`src/rtl/mem_pkg.sv`:
```
// rtl/mem_pkg.sv - shared types, size encodings and strobe masks for the memory access controller
package mem_pkg;

  localparam int unsigned TIMEOUT_CYC = 16;

  typedef enum logic [1:0] {
    SZ_BYTE   = 2'd0,
    SZ_HALF   = 2'd1,
    SZ_WORD   = 2'd2,
    SZ_DOUBLE = 2'd3
  } size_e;

  typedef enum logic [1:0] {
    ST_IDLE,
    ST_REQ,
    ST_WAIT,
    ST_DONE
  } state_e;

  localparam logic [7:0] STRB_BYTE   = 8'h01;
  localparam logic [7:0] STRB_HALF   = 8'h03;
  localparam logic [7:0] STRB_WORD   = 8'h0F;
  localparam logic [7:0] STRB_DOUBLE = 8'hFF;

  function automatic logic [7:0] size_mask(size_e s);
    case (s)
      SZ_BYTE: return STRB_BYTE;
      SZ_HALF: return STRB_HALF;
      SZ_WORD: return STRB_WORD;
      default: return STRB_DOUBLE;
    endcase
  endfunction

  function automatic logic misaligned(size_e s, logic [2:0] off);
    case (s)
      SZ_HALF:   return off[0];
      SZ_WORD:   return |off[1:0];
      SZ_DOUBLE: return |off;
      default:   return 1'b0;
    endcase
  endfunction

endpackage

```
`src/rtl/load_align.sv`:
```
// rtl/load_align.sv - extracts the addressed lanes of a 64-bit read and sign/zero-extends them
module load_align
  import mem_pkg::*;
(
  input  logic [63:0] rdata_i,
  input  logic [2:0]  offset_i,
  input  size_e       size_i,
  input  logic        unsigned_i,
  output logic [63:0] data_o
);

  logic [63:0] shifted;

  always_comb begin
    shifted = rdata_i >> {offset_i, 3'b000};
    data_o  = shifted;
    case (size_i)
      SZ_BYTE: data_o = unsigned_i ? {56'd0, shifted[7:0]}  : {{56{shifted[7]}},  shifted[7:0]};
      SZ_HALF: data_o = unsigned_i ? {48'd0, shifted[15:0]} : {{48{shifted[15]}}, shifted[15:0]};
      SZ_WORD: data_o = unsigned_i ? {32'd0, shifted[31:0]} : {{32{shifted[31]}}, shifted[31:0]};
      default: data_o = shifted;
    endcase
  end

endmodule

```
`src/rtl/mem_access_ctrl.sv`:
```
// rtl/mem_access_ctrl.sv - MEM-stage load/store controller driving a request/grant/response data bus
module mem_access_ctrl #(
  parameter int unsigned TIMEOUT_CYC = mem_pkg::TIMEOUT_CYC
) (
  input  logic        clk_i,
  input  logic        reset_n_i,
  input  logic        mem_v_i,
  input  logic        mem_load_i,
  input  logic        mem_store_i,
  input  logic [1:0]  mem_size_i,
  input  logic        mem_unsigned_i,
  input  logic [63:0] mem_addr_i,
  input  logic [63:0] mem_wdata_i,
  input  logic        wb_stall_i,
  output logic        mem_stall_o,
  output logic        mem_done_o,
  output logic [63:0] mem_result_o,
  output logic        mem_lam_o,
  output logic        mem_laf_o,
  output logic        mem_sam_o,
  output logic        mem_saf_o,
  output logic        dmem_req_o,
  output logic        dmem_we_o,
  output logic [63:0] dmem_addr_o,
  output logic [63:0] dmem_wdata_o,
  output logic [7:0]  dmem_wstrb_o,
  input  logic        dmem_gnt_i,
  input  logic        dmem_rvalid_i,
  input  logic        dmem_err_i,
  input  logic [63:0] dmem_rdata_i
);
  import mem_pkg::*;

  localparam int CW = $clog2(TIMEOUT_CYC + 1);

  state_e      state_q, state_d;
  logic [CW-1:0] cnt_q, cnt_d;
  logic [63:0] addr_q, addr_d, wdata_q, wdata_d, result_q, result_d;
  size_e       size_q, size_d;
  logic        store_q, store_d, uns_q, uns_d;
  logic        lam_q, lam_d, sam_q, sam_d, laf_q, laf_d, saf_q, saf_d;
  logic        stall, in_req, in_done, start;
  logic [63:0] load_data, wdata_rep;

  load_align u_load_align (
    .rdata_i    (dmem_rdata_i),
    .offset_i   (addr_q[2:0]),
    .size_i     (size_q),
    .unsigned_i (uns_q),
    .data_o     (load_data)
  );

  assign start = mem_v_i && (mem_load_i || mem_store_i);

  always_comb begin
    state_d  = state_q;
    cnt_d    = cnt_q;
    addr_d   = addr_q;
    wdata_d  = wdata_q;
    size_d   = size_q;
    store_d  = store_q;
    uns_d    = uns_q;
    result_d = result_q;
    lam_d    = lam_q;
    sam_d    = sam_q;
    laf_d    = laf_q;
    saf_d    = saf_q;
    stall    = 1'b0;
    case (state_q)
      ST_IDLE: begin
        if (start) begin
          stall    = 1'b1;
          addr_d   = mem_addr_i;
          wdata_d  = mem_wdata_i;
          size_d   = size_e'(mem_size_i);
          store_d  = mem_store_i;
          uns_d    = mem_unsigned_i;
          result_d = '0;
          cnt_d    = '0;
          laf_d    = 1'b0;
          saf_d    = 1'b0;
          lam_d    = 1'b0;
          sam_d    = 1'b0;
          // Misaligned accesses never reach the bus; report the fault directly.
          if (misaligned(size_e'(mem_size_i), mem_addr_i[2:0])) begin
            lam_d   = !mem_store_i;
            sam_d   = mem_store_i;
            state_d = ST_DONE;
          end else begin
            state_d = ST_REQ;
          end
        end
      end
      ST_REQ: begin
        stall = 1'b1;
        if (dmem_gnt_i) begin
          cnt_d   = '0;
          state_d = ST_WAIT;
        end
      end
      ST_WAIT: begin
        stall = 1'b1;
        if (dmem_rvalid_i) begin
          state_d = ST_DONE;
          if (dmem_err_i) begin
            laf_d = !store_q;
            saf_d = store_q;
          end else if (!store_q) begin
            result_d = load_data;
          end
        end else if (cnt_q == CW'(TIMEOUT_CYC - 1)) begin
          laf_d   = !store_q;
          saf_d   = store_q;
          state_d = ST_DONE;
        end else begin
          cnt_d = cnt_q + 1'b1;
        end
      end
      default: begin
        if (!wb_stall_i) state_d = ST_IDLE;
      end
    endcase
  end

  always_comb begin
    wdata_rep = wdata_q;
    case (size_q)
      SZ_BYTE: wdata_rep = {8{wdata_q[7:0]}};
      SZ_HALF: wdata_rep = {4{wdata_q[15:0]}};
      SZ_WORD: wdata_rep = {2{wdata_q[31:0]}};
      default: wdata_rep = wdata_q;
    endcase
  end

  always_ff @(posedge clk_i) begin
    if (!reset_n_i) begin
      state_q  <= ST_IDLE;
      cnt_q    <= '0;
      addr_q   <= '0;
      wdata_q  <= '0;
      size_q   <= SZ_BYTE;
      store_q  <= 1'b0;
      uns_q    <= 1'b0;
      result_q <= '0;
      lam_q    <= 1'b0;
      sam_q    <= 1'b0;
      laf_q    <= 1'b0;
      saf_q    <= 1'b0;
    end else begin
      state_q  <= state_d;
      cnt_q    <= cnt_d;
      addr_q   <= addr_d;
      wdata_q  <= wdata_d;
      size_q   <= size_d;
      store_q  <= store_d;
      uns_q    <= uns_d;
      result_q <= result_d;
      lam_q    <= lam_d;
      sam_q    <= sam_d;
      laf_q    <= laf_d;
      saf_q    <= saf_d;
    end
  end

  // Bus and result outputs are qualified by state so nothing stale leaks outside REQ/DONE.
  assign in_req       = (state_q == ST_REQ);
  assign in_done      = (state_q == ST_DONE);
  assign mem_stall_o  = stall && reset_n_i;
  assign mem_done_o   = in_done;
  assign mem_result_o = in_done ? result_q : '0;
  assign mem_lam_o    = in_done && lam_q;
  assign mem_sam_o    = in_done && sam_q;
  assign mem_laf_o    = in_done && laf_q;
  assign mem_saf_o    = in_done && saf_q;
  assign dmem_req_o   = in_req;
  assign dmem_we_o    = in_req && store_q;
  assign dmem_addr_o  = in_req ? {addr_q[63:3], 3'b000} : '0;
  assign dmem_wstrb_o = (in_req && store_q) ? (size_mask(size_q) << addr_q[2:0]) : '0;
  assign dmem_wdata_o = (in_req && store_q) ? wdata_rep : '0;

endmodule
```
`config.mk`:
```
export PLATFORM = ihp-sg13g2
export DESIGN_NAME = mem_access_ctrl
export DESIGN_NICKNAME = d
export VERILOG_FILES = /design/src/rtl/mem_pkg.sv /design/src/rtl/load_align.sv /design/src/rtl/mem_access_ctrl.sv
export SDC_FILE = /design/constraint.sdc
export NUM_CORES = 1
export LEC_CHECK = 0
export ABC_AREA = 1
export BUFFER_PORTS_ARGS = -buffer_cell sg13g2_buf_1
export CAP_MARGIN = 25
export CORE_ASPECT_RATIO = 0.7
export CORE_MARGIN = 18
export CORE_UTILIZATION = 54
export CTS_CLUSTER_DIAMETER = 100
export DETAILED_ROUTE_END_ITERATION = 6
export GPL_ROUTABILITY_DRIVEN = 1
export PLACE_DENSITY = 0.92
export SYNTH_ARGS = -nofsm -noshare
export SYNTH_HDL_FRONTEND = slang
export SYNTH_SLANG_ARGS = --single-unit
export TNS_END_PERCENT = 30
```
`constraint.sdc`:
```
create_clock -name clk_i -period 1.4 [get_ports clk_i]
set_input_delay 0.28 -clock clk_i [delete_from_list [all_inputs] [get_ports clk_i]]
set_output_delay 0.28 -clock clk_i [all_outputs]
set_load 0.05 [all_outputs]
```
==> run_results.csv, run 1 <==
group,metric,value,unit
timing,timing.final.crit_share,127.9,%
detailed_routing,drtPass1Iterations,5,
detailed_routing,drt_wl_total,101500,um
yosys,synth_flop_cell,"sg13g2_dfrbpq_1",
cells_and_area,finish.cell_count_without_fillers,2588,
timing,setup_violations_final,243,
timing,fin_crit,1.790,ns
detailed_routing,post_drt_wl_per_cell,39.24,um
run,maxCapViolations,0,
detailed_routing,via_count,18190,
floorplanning,num_tap_cells,0,
yosys,netlist_top_cells_area,"sg13g2_dfrbpq_1, sg13g2_a21oi_1, sg13g2_o21ai_1",
timing,fanout_violations,0,
floorplanning,fp.coreArea,42050,um2
worst_setup_path,critical_path.startpoint_type,"flop",
cells_and_area,area_overhead_of_the_layout_relative_to_synthesis,56.47,%
worst_setup_path,critical_path.cell_chain,"inv_4 -> nor2_2 -> inv_2 -> nor2_2 -> inv_4 -> buf_16 -> nor2_2 -> inv_1 -> a22oi_1 -> buf_8",
cells_and_area,num-nets-final,2791,
power,clkPwrFrac,20.1,%
worst_setup_path,critical_path.n_buffers_inverters,6,
yosys,post_synth_instance_area,23220,um2
yosys,synth_seq_area_share,43.68,%
worst_setup_path,cp_data_arrival_time,1.51,ns
timing,max_slew.worst_pin.slew,0.3097,ns
detailed_routing,postRouteAntennaNets,0,
clock_network,clk_transition_reported_paths,0.03,ns
yosys,synth.most_common_cell,"sg13g2_a21oi_1",
worst_setup_path,crit_slowest_cell,"sg13g2_dfrbpq_2",
clock_network,cts_tree,"done",
timing,timing_hold_violations_final,0,
timing,setup_ws,-0.3900,ns
power,power.internal,17.22,mW
detailed_routing,drc_markers,0,
cells_and_area,register_area,10150,um2
clock_network,ctsHtreeMaxLevel,2,
cells_and_area,fillCellCount,1105,
yosys,yosys_warning_total,1,
power,pwr-share-comb,41.0,%
worst_setup_path,category_of_the_worst_setup_path_capture_point,"output port",
timing,slew-limit-headroom,87.65,%
detailed_routing,route.detailed.vias_per_inst,7.028,
clock_network,clkLatencyLatePin,0.31,ns
timing,fin_worst_skew,0.01390,ns
timing,max_freq,0.5587,GHz
run_status,failed_checks,"setup timing",
power,switching_power,9.035,mW
floorplanning,ioPinCount,412,
worst_setup_path,timing.critical_path.max_delay_family,"buffers and inverters",
yosys,synth_area_per_cell,13.34,um2
yosys,netlist.area_leader.share,43.68,%
timing,rsz0062_at_grt,"true",
clock_network,cts_root_buf,"sg13g2_buf_8",
global_route,first_global_vias,16230,
worst_setup_path,critPathMaxStageDelay,0.20,ns
worst_setup_path,worst_setup_path_class,"reg -> out",
worst_setup_path,worst_ep_required_time,1.12,ns
place,port_buffers,408,
cells_and_area,drive_above_1_share,30.53,%
cells_and_area,antenna_cells,0,
global_route,grt_antenna_before_repair,0,
power,switching_share,34.42,%
power,powerDensity,722.7,nW/um2
power,max-vdd-ir-drop,12.83,mV
yosys,synth_cell_types,32,
yosys,synthCells,1741,
cells_and_area,postLayoutCoreUtil,86.40,%
yosys,postSynthRegisterBits,207,
yosys,synth_commonest_cells,"sg13g2_a21oi_1, sg13g2_o21ai_1, sg13g2_nand2_1",
timing,final-max-slew-violation-count,0,
global_route,grt.total_usage,19.59,%
global_route,wire_length_of_the_first_global_routing_pass,132500,um
power,sequentialPowerShare,38.8,%
detailed_routing,detail_route.iter0.violations,2796,
place,post-dp-hpwl,61840,um
floorplanning,die_width,283.8,um
worst_setup_path,timing.critical_path.fanout_max,8,
hold_path,min-delay-path-class,"in -> reg",
clock_network,cts-buffers-inserted,32,
clock_network,cts-root-to-sink-buffers,3,
worst_setup_path,worst_path_most_repeated_cell,"sg13g2_nor2_2",
place,place.detailed.instances,2509,
floorplanning,floorplan.initialDensity,55.22,%
global_route,grt_start_max_net_pins,9,
floorplanning,dieArea,59460,um2
floorplanning,placement_rows,45,
floorplanning,floorplan.die.height,209.5,um
yosys,synth_top_cell_by_area,"sg13g2_dfrbpq_1",
power,power_leakage,827.5,nW
run_status,status,"complete, but fails checks",
cells_and_area,multiInputGateArea,11430,um2
place,place.gp.congestion,0.6192,
clock_network,tritoncts_num_sinks,207,
global_route,globalRouteOverflowTotal,0,
==> per-stage QoR <==
step / TNS [ns] / power [mW] / setup slack, ns / hold slack [ns] / instance area (um2)
after global routing: -50.62 / 26.80 / -0.4601 / 0.1606 / 36330
after detailed placement: -4.247 / 17.87 / -0.1781 / 0.2793 / 32190
after CTS: -22.22 / 24.27 / -0.2525 / 0.1581 / 35540
final: -34.32 / 26.25 / -0.3900 / 0.1779 / 36330
after global placement: -0.5009 / 17.44 / -0.02544 / 0.2722 / 32190
after floorplan: -11.06 / 14.98 / -0.3002 / 0.2582 / 24820
==> kinds of logic (layout without fill, tap and decap cells) <==
logic type	Yosys count	count (layout)	share of synthesized area, %
simple gates	625	625	22.30
compound gates	554	554	22.70
buf+inv	351	990	11.10
flops	207	207	43.68
other cells	2	210	0.06252
mux	2	2	0.1563
==> placed cells by master (no fill, tap or decap), drive strengths merged <==
master and instances:
a21o 4, a21oi 283, a221oi 3, a22oi 29
and2 2, and3 1, buf 785, dfrbpq 207
inv 205, mux2 2, nand2 288, nand2b 39
nand3 60, nor2 135, nor2b 75, nor3 23
nor4 1, o21ai 235, or2 1, tiehi 207
tielo 3
==> path summary, 6_finish.rpt <==
| check | from | endpoint | slack [ns] | cells past startpoint |
|---|---|---|---|---|
| hold / removal | mem_wdata_i[3] | wdata_q[3] | 0.18 | 3 |
| hold reg to reg | addr_q[20] | addr_q[20] | 0.30 | 2 |
| setup reg to reg | addr_q[1] | result_q[24] | -0.13 | 12 |
| setup / recovery | state_q[0] | dmem_wdata_o[33] | -0.39 | 10 |
==> what timing repair did <==
item                       4_1_cts  5_1_grt
pin swaps                       32       45
resized for setup              326      174
hold buffers                     0        0
setup buffers                   33       28
setup endpoints to repair      226      372
==> worst reg2reg max path: cells and delay by family (launching register included) <==
| kind | cells | stage delay (ns) |
|---|---|---|
| AOI/OAI and AO/OA | 2 | 0.17 |
| buffers and inverters | 4 | 0.28 |
| DFF | 1 | 0.26 |
| and+or+nand+nor | 6 | 0.68 |
==> flip-flops by register name, indices dropped and copies added, names as in the netlist <==
name      flops
addr_q       64
result_q     64
wdata_q      64
cnt_q         5
size_q        2
state_q       2
laf_q         1
lam_q         1
saf_q         1
sam_q         1
store_q       1
uns_q         1
==> routing by layer <==
metal / GRT usage, % / routed length, um
Metal4: 5.099 / 20570
Metal5: 0.1901 / 871
Metal2: 48.49 / 41600
Metal3: 27.38 / 38500
==> power groups by stage <==
stage	clock [mW]	sequential, mW	combinational (mW)
final	5.29	10.2	10.8
after global routing	5.40	10.2	11.2
after CTS	5.07	10.1	9.13
after detailed placement	0	10.1	7.77
after global placement	0	10.1	7.38
after floorplan	0	9.93	5.05
==> cell type report <==
type | count | area share (%)
timing repair buffer | 750 | 29.01
tie | 210 | 4.195
sequential | 207 | 27.94
multi-input combinational | 1181 | 31.47
clock buffer | 35 | 4.010
inverter | 205 | 3.371
No activity file was read; power rests on OpenSTA's default activity.
==> run 2: changes to the inputs <==
--- a/config.mk
+++ b/config.mk
@@ -14,7 +14,7 @@
 export CTS_CLUSTER_DIAMETER = 100
 export DETAILED_ROUTE_END_ITERATION = 6
 export GPL_ROUTABILITY_DRIVEN = 1
-export PLACE_DENSITY = 0.92
+export PLACE_DENSITY = 0.87
 export SYNTH_ARGS = -nofsm -noshare
 export SYNTH_HDL_FRONTEND = slang
 export SYNTH_SLANG_ARGS = --single-unit
==> run 2 against run 1 <==
The flow still finishes with violations (setup timing). Global-route usage is 2.2 points lower. Clock-buffer cell count is 2 lower. Power decreased by 6.9%. Clock skew up 0.00068 ns. Fmax shrank 0.57%. Register-to-register slack worse by 0.03 ns. Sequential cell count is the same. Critical path type unchanged. Critical endpoint is now dmem_wdata_o[39]. Largest cell class unchanged. Highest routed layer unchanged.
==> run_results.csv, run 2 (synthesis gave the netlist of run 1 again) <==
group,metric,value,unit
detailed_routing,detail_route.iter0.violations,2390,
timing,fanout_violations,0,
detailed_routing,drtPass1Iterations,5,
detailed_routing,via_count,17060,
place,post-dp-hpwl,61060,um
cells_and_area,finish.cell_count_without_fillers,2610,
cells_and_area,fillCellCount,1345,
global_route,grt.total_usage,17.40,%
power,powerDensity,692.9,nW/um2
global_route,grt_antenna_before_repair,0,
timing,setup_ws,-0.4003,ns
floorplanning,die_width,283.8,um
worst_setup_path,r2r_start,"size_q[1]",
detailed_routing,drt_wl_total,89330,um
place,port_buffers,408,
run_status,failed_checks,"setup timing",
timing,max_freq,0.5555,GHz
timing,max_slew.worst_pin.slew,0.3042,ns
timing,final-max-slew-violation-count,0,
timing,slew-limit-headroom,87.87,%
cells_and_area,antenna_cells,0,
global_route,grt_start_max_net_pins,9,
clock_network,cts_tree,"done",
floorplanning,floorplan.die.height,209.5,um
hold_path,min-delay-path-class,"in -> reg",
global_route,wire_length_of_the_first_global_routing_pass,119700,um
cells_and_area,top_regs,"addr_q x64, result_q x64, wdata_q x64",
run_status,status,"complete, but fails checks",
global_route,globalRouteOverflowTotal,0,
floorplanning,placement_rows,45,
floorplanning,dieArea,59460,um2
worst_setup_path,worst-r2r-setup-slack,-0.16,ns
place,place.gp.congestion,0.6106,
timing,timing_hold_violations_final,0,
timing,rsz0062_at_grt,"true",
cells_and_area,drive_above_1_share,24.52,%
clock_network,clkLatencyLatePin,0.31,ns
detailed_routing,post_drt_wl_per_cell,34.23,um
clock_network,tritoncts_num_sinks,207,
floorplanning,num_tap_cells,0,
cells_and_area,area_overhead_of_the_layout_relative_to_synthesis,51.86,%
clock_network,cts_root_buf,"sg13g2_buf_8",
clock_network,clk_transition_reported_paths,0.03,ns
worst_setup_path,worst_setup_path_class,"reg -> out",
clock_network,cts-root-to-sink-buffers,3,
worst_setup_path,crit_path_start,"state_q[0]",
hold_path,worstHoldStart,"mem_wdata_i[52]",
worst_setup_path,cp_data_arrival_time,1.52,ns
detailed_routing,drc_markers,0,
timing,timing.final.crit_share,128.6,%
cells_and_area,num-nets-final,2813,
detailed_routing,postRouteAntennaNets,0,
power,max-vdd-ir-drop,18.80,mV
detailed_routing,route.detailed.vias_per_inst,6.535,
timing,fin_crit,1.800,ns
detailed_routing,wirelength_metal2,38640,um
cells_and_area,mostFrequentLayoutCells,"sg13g2_buf_1, sg13g2_buf_8, sg13g2_o21ai_1",
global_route,first_global_vias,15470,
worst_setup_path,worst_ep_required_time,1.12,ns
clock_network,cts-buffers-inserted,31,
worst_setup_path,critical_path.startpoint_type,"flop",
worst_setup_path,timing.critical_path.fanout_max,5,
worst_setup_path,category_of_the_worst_setup_path_capture_point,"output port",
power,power_leakage,833.8,nW
clock_network,ctsHtreeMaxLevel,2,
floorplanning,fp.coreArea,42050,um2
detailed_routing,metal4WireLength,13700,um
timing,setup_violations_final,304,
floorplanning,ioPinCount,412,
floorplanning,floorplan.initialDensity,55.22,%
run,maxCapViolations,0,
timing,fin_worst_skew,0.01458,ns
cells_and_area,postLayoutCoreUtil,83.85,%
cells_and_area,layout_commonest_cell,"sg13g2_buf_1",
place,place.detailed.instances,2527,
detailed_routing,dr_wl_metal3,36050,um
-- run 2: routing by layer --
layer | track usage, % | share of wire (%) | vias to the layer above
Metal4 | 2.373 | 15 | 117
Metal1 | - | - | 7332
Metal5 | 0.1383 | 1.1 | -
Metal2 | 42.92 | 43 | 7820
Metal3 | 26.17 | 40 | 1788
-- run 2: layout make-up --
type	instances	area [um2]	share of cell area [%]
multi-input cells	1181	11030	31.28
inverters	205	1221	3.463
clock inverters	1	5.443	0.01544
tie cells	210	1524	4.323
flip-flops and latches	207	10150	28.79
clock buffers	33	1388	3.937
repair buffers	773	9941	28.19
-- run 2: final timing paths --
kind                                         end  cells past startpoint
worst min register to register          cnt_q[4]                      2
worst min-delay path                 wdata_q[52]                      3
worst max register to register      result_q[56]                     14
worst max-delay path            dmem_wdata_o[39]                     11
-- run 2: through the flow --
| step | cell area, um2 | setup TNS [ns] | total power [mW] | hold slack [ns] | setup WS [ns] |
|---|---|---|---|---|---|
| floorplan | 24820 | -11.06 | 14.98 | 0.2582 | -0.3002 |
| global placement | 32170 | -0.9212 | 17.27 | 0.2708 | -0.05501 |
| detailed placement | 32200 | -7.954 | 17.66 | 0.2800 | -0.1995 |
| CTS | 34620 | -23.43 | 23.10 | 0.1565 | -0.2632 |
| global route | 35260 | -64.59 | 25.11 | 0.1565 | -0.4878 |
| finish | 35260 | -38.05 | 24.43 | 0.1777 | -0.4003 |
-- run 2: repair_timing --
| item | CTS | global route |
|---|---|---|
| pin swaps | 22 | 41 |
| gates resized for setup | 191 | 106 |
| setup endpoints to repair | 238 | 375 |
| setup buffers | 28 | 36 |
| hold buffers | 0 | 0 |
-- run 2: worst max-delay path, stage by stage, from the launching register on --
cell and delay (ns):
sg13g2_dfrbpq_2 0.20, sg13g2_inv_4 0.03, sg13g2_nor2_2 0.08, sg13g2_inv_2 0.05, sg13g2_nor2_2 0.15, sg13g2_buf_1 0.12, sg13g2_nand2_2 0.08, sg13g2_buf_8 0.11
sg13g2_buf_2 0.09, sg13g2_buf_8 0.08, sg13g2_a22oi_1 0.12, sg13g2_buf_8 0.13
-- run 2: power breakdown --
group          total [mW]  switching [mW]  internal (mW)
Combinational        9.29            5.89           3.40
Sequential           10.1           0.454           9.66
Clock                5.03            1.87           3.15
Total                24.4            8.21           16.2
==> run 3: changes to the inputs <==
--- a/config.mk
+++ b/config.mk
@@ -15,6 +15,7 @@
 export DETAILED_ROUTE_END_ITERATION = 6
 export GPL_ROUTABILITY_DRIVEN = 1
 export PLACE_DENSITY = 0.87
+export RECOVER_POWER = 100
 export SYNTH_ARGS = -nofsm -noshare
 export SYNTH_HDL_FRONTEND = slang
 export SYNTH_SLANG_ARGS = --single-unit
==> run 3 against run 2 <==
The flow still finishes with violations (setup timing). Hold slack lost 0.0019 ns. First-iteration DRC count rose by 1.3%. Combinational power about the same. Global-route usage is the same. Critical path depth unchanged. Largest cell class unchanged.
==> run_results.csv, run 3 (synthesis gave the netlist of run 1 again) <==
group,metric,value,unit
floorplanning,dieArea,59460,um2
detailed_routing,drtPass1Iterations,5,
detailed_routing,via_count,17080,
worst_setup_path,worst-r2r-setup-slack,-0.15,ns
timing,setup_ws,-0.3979,ns
detailed_routing,detail_route.iter0.violations,2422,
timing,fin_crit,1.798,ns
timing,final-max-slew-violation-count,0,
detailed_routing,route.detailed.vias_per_inst,6.545,
cells_and_area,area_overhead_of_the_layout_relative_to_synthesis,51.75,%
power,power.internal,16.21,mW
detailed_routing,drc_markers,0,
timing,max_slew.worst_pin.slew,0.3070,ns
hold_path,worstHoldStart,"mem_wdata_i[52]",
hold_path,holdPathStages,3,
power,powerDensity,693.0,nW/um2
cells_and_area,finish.cell_count_without_fillers,2610,
place,port_buffers,408,
timing,fanout_violations,0,
power,sequentialPowerShare,41.4,%
floorplanning,placement_rows,45,
floorplanning,floorplan.die.height,209.5,um
detailed_routing,post_drt_wl_per_cell,34.24,um
power,switching_power,8.213,mW
clock_network,ctsHtreeMaxLevel,2,
timing,timing_hold_violations_final,0,
floorplanning,ioPinCount,412,
global_route,first_global_vias,15470,
clock_network,cts_tree,"done",
place,dpl_worst_slack,-0.1995,ns
floorplanning,fp.coreArea,42050,um2
clock_network,clk_transition_reported_paths,0.03,ns
timing,setup_violations_final,347,
worst_setup_path,category_of_the_worst_setup_path_capture_point,"output port",
cells_and_area,multiInputGateArea,11020,um2
clock_network,post_cts_hold_buffer_count,0,
cells_and_area,postLayoutCoreUtil,83.80,%
worst_setup_path,r2r_end,"result_q[47]",
place,place.gp.congestion,0.6106,
floorplanning,num_tap_cells,0,
timing,max_freq,0.5562,GHz
clock_network,tritoncts_num_sinks,207,
cells_and_area,top_regs,"addr_q x64, result_q x64, wdata_q x64",
run_status,status,"complete, but fails checks",
global_route,globalRouteOverflowTotal,0,
global_route,grt_antenna_before_repair,0,
worst_setup_path,cp_data_arrival_time,1.52,ns
power,pwr-share-comb,37.9,%
cells_and_area,layout_commonest_cell,"sg13g2_buf_1",
hold_path,hold_end,"wdata_q[52]",
clock_network,cts_root_buf,"sg13g2_buf_8",
power,power_leakage,834.4,nW
timing,final.setup.tns,-40.47,ns
floorplanning,die_width,283.8,um
worst_setup_path,worst_setup_path_class,"reg -> out",
power,clkPwrFrac,20.6,%
clock_network,cts-root-to-sink-buffers,3,
power,max-vdd-ir-drop,18.73,mV
cells_and_area,register_area,10150,um2
global_route,wire_length_of_the_first_global_routing_pass,119700,um
timing,rsz0062_at_grt,"true",
power,switching_share,33.63,%
timing,fin_worst_skew,0.01578,ns
clock_network,clkLatencyLatePin,0.31,ns
worst_setup_path,worst_ep_required_time,1.12,ns
worst_setup_path,timing.critical_path.fanout_max,5,
global_route,grt.total_usage,17.40,%
timing,timing.final.crit_share,128.4,%
clock_network,cts-buffers-inserted,31,
cells_and_area,mostFrequentLayoutCells,"sg13g2_buf_1, sg13g2_buf_8, sg13g2_o21ai_1",
run,maxCapViolations,0,
worst_setup_path,r2r_start,"size_q[1]",
place,postPlaceCellArea,32200,um2
floorplanning,floorplan.initialDensity,55.22,%
detailed_routing,drt_wl_total,89370,um
cells_and_area,fillCellCount,1348,
global_route,grt_start_max_net_pins,9,
worst_setup_path,critical_path.startpoint_type,"flop",
detailed_routing,postRouteAntennaNets,0,
timing,slew-limit-headroom,87.76,%
cells_and_area,postLayoutCellArea,35240,um2
place,place.detailed.instances,2527,
place,post-dp-hpwl,61060,um
worst_setup_path,ff2ff_path_depth,14,
cells_and_area,antenna_cells,0,
run_status,failed_checks,"setup timing",
cells_and_area,num-nets-final,2813,
cells_and_area,drive_above_1_share,24.29,%
hold_path,min-delay-path-class,"in -> reg",
run 3: worst max-delay path by stage:
stage	slack, ns	start	cells after the start	to
after floorplan	-0.30	state_q[0]	9	dmem_wdata_o[38]
after global placement	-0.06	mem_store_i	10	addr_q[0]
after detailed placement	-0.20	mem_store_i	12	result_q[31]
after CTS	-0.26	state_q[0]	10	dmem_wdata_o[53]
after global routing	-0.49	state_q[0]	11	dmem_wdata_o[39]
final	-0.40	state_q[0]	11	dmem_wdata_o[39]
run 3: final cells by class:
class / instances / area share (%)
clock buffer: 33 / 3.939
clock inverter: 1 / 0.01545
inverter: 205 / 3.460
timing repair buffer: 773 / 28.19
tie: 210 / 4.325
multi-input combinational: 1181 / 31.26
sequential: 207 / 28.81
run 3: power groups by stage:
stage                     sequential [mW]  combinational (mW)  clock, mW
final                                10.1                9.26       5.04
after detailed placement             10.1                7.56          0
after global routing                 10.2                9.75       5.16
after floorplan                      9.93                5.05          0
after global placement               10.1                7.22          0
after CTS                            10.1                8.14       4.91
run 3: metrics by stage:
stage	hold WS, ns	power [mW]
2_1_floorplan	0.2582	14.98
4_1_cts	0.1565	23.10
3_3_place_gp	0.2708	17.27
5_1_grt	0.1565	25.09
3_5_place_dp	0.2800	17.66
6_report	0.1758	24.42
run 3: critical path: stages, from the launching register on:
cell,delay (ns)
sg13g2_dfrbpq_2,0.20
sg13g2_inv_4,0.03
sg13g2_nor2_2,0.07
sg13g2_inv_2,0.05
sg13g2_nor2_2,0.15
sg13g2_buf_1,0.12
sg13g2_nand2_2,0.08
sg13g2_buf_8,0.11
sg13g2_buf_2,0.08
sg13g2_buf_8,0.08
sg13g2_a22oi_1,0.12
sg13g2_buf_8,0.13
run 3: timing repair:
item	4_1_cts	5_1_grt
setup buffers	28	36
pin swaps	22	41
resized for setup	191	106
setup endpoints to repair	238	375
run 3: layer usage:
| metal | vias up | wire, um | global-route usage, % |
|---|---|---|---|
| Metal1 | 7336 | - | - |
| Metal2 | 7809 | 38280 | 42.92 |
| Metal3 | 1840 | 36280 | 26.17 |
| Metal4 | 97 | 14090 | 2.373 |
| Metal5 | - | 712 | 0.1383 |
